`src/rtl/pr_datapath.sv`:
```
// pr_datapath: A/B/c/CNT register-transfer unit driven by the Pr_Verilog control strobes.
// Optional feature macro: PR_DP_OVF_EN adds a sticky carry-out flag on output ovf.
`default_nettype none

module pr_datapath #(
  parameter int W  = 8,
  parameter int CW = $clog2(W + 1)
) (
  input  logic         clk,
  input  logic         res,
  input  logic [W-1:0] din,
  input  logic         t1,
  input  logic         t2,
  input  logic         t4,
  input  logic         t5,
  input  logic         t6,
  input  logic         t7,
  input  logic         t8,
  input  logic         t9,
  output logic         x,
  output logic         y,
  output logic [W-1:0] dout,
  output logic         done
`ifdef PR_DP_OVF_EN
  ,
  output logic         ovf
`endif
);

  localparam logic [CW-1:0] CNT_LOAD = CW'(W);
  localparam logic [CW-1:0] CNT_ONE  = CW'(1);

  logic [W-1:0]  a_q, b_q;
  logic          c_q;
  logic [CW-1:0] cnt_q;

  logic [W-1:0]  a_d, b_d;
  logic          c_d;
  logic [CW-1:0] cnt_d;

  logic [W:0] sum;
  logic [W:0] ca_cat;
  logic [W:0] ab_cat;

  // Full W+1-bit sum so the carry-out is never lost.
  assign sum    = {1'b0, a_q} + {1'b0, b_q};
  assign ca_cat = {c_q, a_q};
  assign ab_cat = {a_q[0], b_q};

  always_comb begin
    a_d   = a_q;
    b_d   = b_q;
    c_d   = c_q;
    cnt_d = cnt_q;

    if (t6)      a_d = '0;
    else if (t1) a_d = sum[W-1:0];
    else if (t9) a_d = ca_cat[W:1];

    if (t5)      b_d = din;
    else if (t9) b_d = ab_cat[W:1];

    if (t8)      c_d = 1'b0;
    else if (t1) c_d = sum[W];
    else if (t9) c_d = 1'b0;

    // Decrement saturates at zero.
    if (t7)                       cnt_d = CNT_LOAD;
    else if (t2 && cnt_q != '0)   cnt_d = cnt_q - CNT_ONE;
  end

  always_ff @(posedge clk or negedge res) begin
    if (!res) begin
      a_q   <= '0;
      b_q   <= '0;
      c_q   <= 1'b0;
      cnt_q <= '0;
      dout  <= '0;
      done  <= 1'b0;
    end else begin
      a_q   <= a_d;
      b_q   <= b_d;
      c_q   <= c_d;
      cnt_q <= cnt_d;
      if (t4) dout <= a_q;
      done  <= t4;
    end
  end

`ifdef PR_DP_OVF_EN
  always_ff @(posedge clk or negedge res) begin
    if (!res)                ovf <= 1'b0;
    else if (t6)             ovf <= 1'b0;
    else if (t1 && sum[W])   ovf <= 1'b1;
  end
`endif

  assign x = (cnt_q != '0);
  assign y = b_q[0];

endmodule

`default_nettype wire

```
`config.mk`:
```
export PLATFORM = asap7
export DESIGN_NAME = pr_datapath
export DESIGN_NICKNAME = d
export VERILOG_FILES = /design/src/rtl/pr_datapath.sv
export SDC_FILE = /design/constraint.sdc
export NUM_CORES = 1
export LEC_CHECK = 0
export BUFFER_PORTS_ARGS = -buffer_cell BUFx2_ASAP7_75t_R
export CORE_MARGIN = 0.5
export CORE_UTILIZATION = 53
export CORNER = WC
export DETAILED_ROUTE_END_ITERATION = 7
export HOLD_SLACK_MARGIN = 15.0
export PLACE_DENSITY_LB_ADDON = 0.05
export RECOVER_POWER = 25
export SYNTH_ARGS = -nofsm -noshare
export SYNTH_HDL_FRONTEND = slang
export SYNTH_SLANG_ARGS = --single-unit
```
`constraint.sdc`:
```
# times in ps, capacitances in fF
create_clock -name clk -period 1120 [get_ports clk]
set_input_delay 56 -clock clk [delete_from_list [all_inputs] [get_ports clk]]
set_output_delay 56 -clock clk [all_outputs]
set_load 1 [all_outputs]
```
==> flow_summary.rst, run 1 <==
.. list-table::
   :header-rows: 1

   * - Metric
     - Value
   * - Crit start category
     - register
   * - Peak ir drop on the vdd network
     - 0.528 mV
   * - Hold violation count in the final report
     - 0
   * - IO Port Bufs
     - 28
   * - Die ar.
     - 67.4 µm²
   * - Power share of the clock group
     - 27.1%
   * - Sw Ratio
     - 32.2%
   * - Fin Clk Skew
     - 6.19 ps
   * - Internal Dissipation
     - 0.0445 mW
   * - Overall global routing resource usage
     - 9.09%
   * - Sequential element share of the synthesized area
     - 41.3%
   * - Final net count
     - 281
   * - Post-CTS Setup Repair Bufs
     - 0
   * - Post-synthesis to final-layout area growth
     - 19.8%
   * - Sum of routed wire segments on M2
     - 164 µm
   * - Post-Route WL
     - 452 µm
   * - Synth Instances
     - 194
   * - Max_cap viols
     - 0
   * - Period utilization
     - 45.5%
   * - Post-DR vias/cell
     - 6.07
   * - Remaining design rule violation count
     - 0
   * - Number of filler instances in the final layout
     - 300
   * - Cell chosen for the clock root
     - BUFx2_ASAP7_75t_R
   * - Diodes inserted
     - 0
   * - Crit-path max FO
     - 6
   * - Detailed Routing Iterations Pass 1
     - 3
   * - Maximum achievable frequency
     - 1960 MHz
   * - Worst-path cell chain
     - NOR2x1 -> FAx1 -> MAJx2 -> MAJx2 -> OA31x2 -> XNOR2x2 -> OR3x1 -> NAND2x1
   * - Unrepaired setup endpoints after global routing
     - false
   * - Flops & latches, synth
     - 30
   * - Syn_area_per_cell
     - 0.142 µm²
   * - CORE AREA
     - 50.0 µm²
   * - Type of element capturing the critical path
     - register
   * - Maximum clock path buffer count
     - 2
   * - Warning count from the yosys run
     - 1
   * - Tightest slew margin relative to the limit
     - 36.0%
   * - Reported net switching power
     - 0.0213 mW
   * - TritonCTS buffer count
     - 5
   * - Number of distinct library cells after synthesis
     - 33
   * - Cell with the largest stage delay on the worst path
     - DFFASRHQNx1_ASAP7_75t_R
   * - GRT Residual Overflow
     - 0
   * - Pin count of the biggest net entering global routing
     - 31
   * - Power share of the combinational group
     - 33.2%
   * - Weighted congestion reported at the end of routability-driven placement
     - 0.552
   * - Setup_tns
     - 0 ps
   * - Wire length on M3
     - 245 µm
   * - Standard cell area after detailed placement
     - 31.0 µm²
   * - Violation count after the first detailed-routing iteration
     - 39
   * - Most common cell after layout, fill and taps aside
     - BUFx2_ASAP7_75t_R
   * - Detailed-route wire length per cell
     - 1.43 µm
   * - Part of the total power dissipated in sequential elements
     - 39.7%
   * - Cell row count
     - 26
   * - Post-synthesis cell area
     - 27.5 µm²
   * - Die boundary width
     - 8.21 µm
   * - Y dimension of the die
     - 8.21 µm
   * - Number of endpoints failing setup at the final stage
     - 0
   * - Worst min-delay path category
     - primary input to register
   * - Tmin final
     - 510 ps
   * - Required time of the worst setup path
     - 1167 ps
   * - Max Transition Viols Final
     - 0
   * - Clock Latency Late Sink
     - 74 ps
   * - Commonest cells after routing, fill and taps aside
     - BUFx2_ASAP7_75t_R, DFFASRHQNx1_ASAP7_75t_R, TIEHIx1_ASAP7_75t_R
   * - Worst slew pin tran
     - 205 ps
   * - Final Hold Slack
     - 21.3 ps
   * - Critical Path AT
     - 557 ps
   * - Global-route wire length before repair
     - 773 µm
   * - CTS H-Tree Depth
     - 2
   * - ANT nets after route
     - 0
   * - CTS tree
     - done
   * - Number of global-route vias before repair
     - 1867
   * - Power Dens Cells
     - 2000 nW/µm²
   * - Run status
     - finished, final reports clean
   * - Sink Count
     - 30
   * - Critical Path Max Stage Delay
     - 132 ps
   * - Total non-filler cell area in the finished layout
     - 33.0 µm²
   * - M4 WL
     - 34 µm
   * - Effective utilization at floorplan
     - 55.0%
   * - Static Leakage
     - 289 nW
   * - Top cell by count, worst path
     - MAJx2_ASAP7_75t_R
   * - Clock-pin slew on the worst setup and hold paths
     - 45 ps
   * - Number of top-level design ports
     - 29
   * - Via Count
     - 1913
   * - Fraction of final layout cells with drive strength greater than 1
     - 40.7%
   * - WS Path Type
     - register to register
   * - DPL Wire Length
     - 339 µm
==> per-layer routing <==
metal / GRT usage, % / vias up / share of wire, %
M1: - / 742 / -
M5: 1.94 / 0 / 1.8
M4: 2.65 / 17 / 7.5
M3: 20.5 / 87 / 54
M2: 18.8 / 1067 / 36
M6: 0 / 0 / 0
M7: 0 / - / 0
==> metrics by stage <==
stage	utilization, %	power (mW)	worst slack (ps)	std cells
2_1_floorplan	-	0.0455	646	223
3_3_place_gp	62.0	0.0477	624	291
3_5_place_dp	62.0	0.0480	616	291
4_1_cts	65.8	0.0663	611	314
5_1_grt	65.9	0.0684	596	315
6_report	65.9	0.0660	610	315
==> synthesized netlist by cell type, drive strengths merged <==
| master | instances | share of area (%) |
|---|---|---|
| AO21 | 20 | 6.4 |
| XOR2 | 1 | 0.58 |
| MAJ | 7 | 3.3 |
| AO22 | 1 | 0.53 |
| OA222 | 1 | 0.64 |
| DFFASRHQN | 30 | 41 |
| FA | 1 | 0.74 |
| AO31 | 1 | 0.85 |
| AOI21 | 3 | 1.3 |
| NAND3 | 2 | 1.2 |
| INV | 26 | 4.1 |
| AND4 | 1 | 0.37 |
| NOR2 | 4 | 1.3 |
| NAND2 | 20 | 6.4 |
| OR5 | 1 | 0.42 |
| AND2 | 7 | 2.2 |
| AND3 | 4 | 1.3 |
| OA21 | 13 | 4.8 |
| OA31 | 1 | 0.79 |
| TIEHI | 1 | 0.16 |
| BUF | 12 | 4.9 |
| OR2 | 5 | 1.7 |
| OAI22 | 2 | 1.1 |
| OA211 | 10 | 4.2 |
| OR3 | 6 | 1.9 |
| OAI21 | 4 | 1.7 |
| XNOR2 | 10 | 5.9 |
==> critical path, delay by kind of cell, from the launching register on <==
family                   cells  cell delay, ps
AND/OR/NAND/NOR              3             104
AO/OA/AOI/OAI                1              48
XOR/XNOR                     1              54
adder cells (fa/ha/maj)      3             144
flip-flops                   1             132
==> cell families after synthesis <==
kind of cell    after synthesis  synth area share (%)
compound gates               56                  22.2
xor+xnor                     11                  6.51
buf+inv                      38                  9.05
flops                        30                  41.3
simple gates                 50                  16.7
fa+ha+maj                     8                  4.08
other cells                   1                 0.159
==> registers in the layout, indices dropped and copies added (netlist names) <==
name / cells
b_q: 8
cnt_q: 4
dout: 8
c_q: 1
a_q: 8
done: 1
==> power by group through the flow <==
stage | Clock, mW | Combinational [mW] | Sequential, mW
floorplan | 0 | 0.0204 | 0.0251
global placement | 0 | 0.0210 | 0.0267
detailed placement | 0 | 0.0212 | 0.0268
CTS | 0.0182 | 0.0219 | 0.0262
global route | 0.0188 | 0.0231 | 0.0265
finish | 0.0179 | 0.0219 | 0.0262
==> final cells by class <==
type / instances / area [µm²] / share of cell area (%)
Inverter: 26 / 1.14 / 3.45
Tie cell: 30 / 1.31 / 3.98
Clock buffer: 8 / 0.816 / 2.47
Multi-Input combinational cell: 125 / 13.6 / 41.3
Timing Repair Buffer: 44 / 3.21 / 9.72
Sequential cell: 30 / 11.4 / 34.5
Tap cell: 52 / 1.52 / 4.60
==> final timing paths <==
path                          from  endpoint  slack (ps)  cells past startpoint
min                             t6    a_q[5]          21                      3
max reg2reg                 a_q[0]    a_q[6]         610                      8
min in group asynchronous      res      done          33                      2
min reg2reg                dout[6]   dout[6]         104                      2
max                         a_q[0]    a_q[6]         610                      8
max in group asynchronous      res    a_q[6]        1034                      2
==> timing repair <==
| item | CTS | global route |
|---|---|---|
| hold endpoints to repair | 43 | 1 |
| resized for setup | 0 | 0 |
| hold buffers | 15 | 1 |
No activity file was read; power rests on OpenSTA's default activity.
==> run 2, diff against run 1 <==
--- a/config.mk
+++ b/config.mk
@@ -7,7 +7,7 @@
 export LEC_CHECK = 0
 export BUFFER_PORTS_ARGS = -buffer_cell BUFx2_ASAP7_75t_R
 export CORE_MARGIN = 0.5
-export CORE_UTILIZATION = 53
+export CORE_UTILIZATION = 52
 export CORNER = WC
 export DETAILED_ROUTE_END_ITERATION = 7
 export HOLD_SLACK_MARGIN = 15.0
==> constraint.sdc (replaced) <==
# times in ps, capacitances in fF
create_clock -name clk -period 429 [get_ports clk]
set_input_delay 21.45 -clock clk [delete_from_list [all_inputs] [get_ports clk]]
set_output_delay 21.45 -clock clk [all_outputs]
set_load 1 [all_outputs]
==> flow_summary.rst, run 2 (synthesis results as in run 1) <==
.. list-table::
   :header-rows: 1

   * - Metric
     - Value
   * - Number of filler instances in the final layout
     - 279 (-7.0%)
   * - Critical Path Start
     - a_q[0]
   * - Final Hold Slack
     - 18.3 ps (-3.06 ps)
   * - Die ar.
     - 68.5 µm² (+1.7%)
   * - Period utilization
     - 108% (+62 points)
   * - Critical Path Max Stage Delay
     - 112 ps (-20 ps)
   * - Post-synthesis to final-layout area growth
     - 32.2%
   * - FF-to-FF Start
     - a_q[0]
   * - Detailed-route wire length per cell
     - 1.36 µm (-5.1%)
   * - Multi-input logic area
     - 13.7 µm² (+0.43%)
   * - Maximum achievable frequency
     - 2160 MHz (+10%)
   * - CTS H-Tree Depth
     - 2 (unchanged)
   * - Worst slew pin tran
     - 198 ps (-6.48 ps)
   * - Effective utilization at floorplan
     - 54.2% (-0.82 points)
   * - Final net count
     - 326 (+16%)
   * - Post-Route WL
     - 490 µm (+8.4%)
   * - Worst reg2reg path endpoint
     - a_q[6]
   * - Violated checks
     - negative setup slack
   * - Registers with the most flip-flops
     - a_q (8), b_q (8), dout (8)
   * - Footprint of the flip-flops and latches
     - 11.4 µm² (unchanged)
   * - Y dimension of the die
     - 8.28 µm (+0.84%)
   * - Post-DR vias/cell
     - 5.82 (-4.2%)
   * - TritonCTS buffer count
     - 5 (unchanged)
   * - Max Transition Viols Final
     - 0 (unchanged)
   * - Cell chosen for the clock root
     - BUFx2_ASAP7_75t_R
   * - Required time of the worst setup path
     - 475 ps (-692 ps)
   * - Number of endpoints failing setup at the final stage
     - 4 (+4)
   * - Worst min-delay path category
     - primary input to register
   * - Cell with the largest stage delay on the worst path
     - DFFASRHQNx1_ASAP7_75t_R
   * - Tmin final
     - 463 ps (-47.3 ps)
   * - Die boundary width
     - 8.28 µm (+0.84%)
   * - CTS tree
     - done
   * - DPL Wire Length
     - 347 µm (+2.3%)
   * - CORE AREA
     - 50.8 µm² (+1.5%)
   * - Crit-path max FO
     - 2 (-4)
   * - Cell row count
     - 26 (unchanged)
   * - CP endpoint
     - a_q[6]
   * - Clock-pin slew on the worst setup and hold paths
     - 47 ps (+3 ps)
   * - Peak ir drop on the vdd network
     - 1.50 mV (+180%)
   * - WS Path Type
     - register to register
   * - IO Port Bufs
     - 28 (unchanged)
   * - Top cell by count, worst path
     - MAJx2_ASAP7_75t_R
   * - R2r worst-path depth
     - 8 (unchanged)
   * - Number of global-route vias before repair
     - 1944 (+4.1%)
   * - Worst-path cell chain
     - NOR2x2 -> FAx1 -> MAJx2 -> MAJx2 -> OA31x2 -> XNOR2x2 -> OR3x1 -> NAND2x1
   * - Remaining design rule violation count
     - 0 (unchanged)
   * - Violation count after the first detailed-routing iteration
     - 27 (-31%)
   * - Weighted congestion reported at the end of routability-driven placement
     - 0.550 (-0.31%)
   * - Internal Dissipation
     - 0.123 mW (+180%)
   * - Static Leakage
     - 338 nW (+17%)
   * - Slack of the worst reg-to-reg path
     - -34 ps (-644 ps)
   * - Final Worst Setup Slack
     - -33.8 ps (-644 ps)
   * - Power share of the combinational group
     - 37.8% (+4.6 points)
   * - Most common cell after layout, fill and taps aside
     - BUFx2_ASAP7_75t_R
   * - GRT Residual Overflow
     - 0 (unchanged)
   * - Core occupancy in the finished layout
     - 71.7% (+5.7 points)
   * - Maximum clock path buffer count
     - 2 (unchanged)
   * - Critical path's top delay family
     - adder cells
   * - Global-route wire length before repair
     - 812 µm (+5.0%)
   * - Power share of the clock group
     - 25.8% (-1.3 points)
   * - Hold violation count in the final report
     - 0 (unchanged)
   * - Unrepaired setup endpoints after global routing
     - true
   * - Max_cap viols
     - 0 (unchanged)
   * - Power Dens Cells
     - 4990 nW/µm² (+150%)
   * - Tightest slew margin relative to the limit
     - 38.0% (+2.0 points)
   * - Crit start category
     - register
   * - Fin Clk Skew
     - 8.36 ps (+2.17 ps)
   * - Sink Count
     - 30 (unchanged)
   * - Part of the total power dissipated in sequential elements
     - 36.4% (-3.3 points)
   * - Fraction of final layout cells with drive strength greater than 1
     - 50.3% (+9.6 points)
   * - Pin count of the biggest net entering global routing
     - 31 (unchanged)
   * - Placement-stage worst setup slack
     - -28.0 ps (-644 ps)
   * - ANT nets after route
     - 0 (unchanged)
   * - Reported net switching power
     - 0.0583 mW (+170%)
   * - Diodes inserted
     - 0 (unchanged)
   * - Critical Path AT
     - 508 ps (-49 ps)
   * - Sw Ratio
     - 32.1% (-0.085 points)
   * - Commonest cells after routing, fill and taps aside
     - BUFx2_ASAP7_75t_R, DFFASRHQNx1_ASAP7_75t_R, TIEHIx1_ASAP7_75t_R
   * - Detailed Routing Iterations Pass 1
     - 4 (+1)
   * - Sum of buffers and inverters on the critical path
     - 0 (unchanged)
   * - Instance count on the critical path
     - 8 (unchanged)
   * - Overall global routing resource usage
     - 9.50% (+0.40 points)
   * - Type of element capturing the critical path
     - register
   * - Number of top-level design ports
     - 29 (unchanged)
   * - Run status
     - finished, violations left
   * - Clock Latency Late Sink
     - 75 ps (+2 ps)
   * - Via Count
     - 2095 (+9.5%)
-- run 2: what timing repair did --
| action | in CTS | in global routing |
|---|---|---|
| setup endpoints to repair | 4 | 6 |
| endpoints found under the hold margin | 60 | 0 |
| setup buffers | 3 | 0 |
| gates cloned | 0 | 0 |
| pin swaps | 5 | 4 |
| gates resized for setup | 5 | 0 |
| hold buffers | 42 | 0 |
-- run 2: metrics by stage --
stage	area [µm²]	cells	setup TNS (ps)	power [mW]
6_report	36.4	360	-94.8	0.181
3_3_place_gp	32.3	308	-63.2	0.128
3_5_place_dp	32.3	308	-88.8	0.129
2_1_floorplan	28.9	223	-59.7	0.119
5_1_grt	36.4	360	-141	0.188
4_1_cts	36.5	361	-84.5	0.181
-- run 2: layout make-up --
cell class,count,share of cell area (%)
Tap cell,52,4.16
Timing Repair Buffer,89,17.9
Sequential cell,30,31.2
Inverter,26,3.20
Multi-Input combinational cell,125,37.6
Tie cell,30,3.60
Clock buffer,8,2.24
-- run 2: worst min-delay path by stage --
stage	startpoint	endpoint	slack (ps)	depth (start not counted)
after floorplan	res	a_q[0]	-7	0
after global placement	t8	c_q	35	2
after detailed placement	t8	c_q	35	2
after CTS	t1	a_q[1]	19	3
after global routing	t1	a_q[1]	15	3
final	t1	a_q[1]	18	3
-- run 2: routing by layer --
| metal | share of wire [%] | up-vias | global-route usage [%] | wire [µm] |
|---|---|---|---|---|
| M5 | 2.0 | 0 | 2.13 | 10 |
| M3 | 53 | 88 | 20.5 | 262 |
| M4 | 5.3 | 16 | 2.59 | 26 |
| M1 | - | 830 | - | - |
| M2 | 39 | 1161 | 20.6 | 191 |
| M7 | 0 | - | 0 | 0 |
| M6 | 0 | 0 | 0 | 0 |
-- run 2: worst reg2reg max path: stages (launching register included) --
cell                     delay, ps
DFFASRHQNx1_ASAP7_75t_R        112
NOR2x2_ASAP7_75t_R              26
FAx1_ASAP7_75t_R                45
MAJx2_ASAP7_75t_R               47
MAJx2_ASAP7_75t_R               37
OA31x2_ASAP7_75t_R              45
XNOR2x2_ASAP7_75t_R             55
OR3x1_ASAP7_75t_R               48
NAND2x1_ASAP7_75t_R             19
-- run 2: power by group through the flow --
| stage | registers [mW] | logic, mW | clock network, mW |
|---|---|---|---|
| after floorplan | 0.0656 | 0.0530 | 0 |
| after global placement | 0.0673 | 0.0610 | 0 |
| after detailed placement | 0.0675 | 0.0614 | 0 |
| after CTS | 0.0661 | 0.0685 | 0.0468 |
| after global routing | 0.0667 | 0.0716 | 0.0497 |
| final | 0.0661 | 0.0685 | 0.0468 |
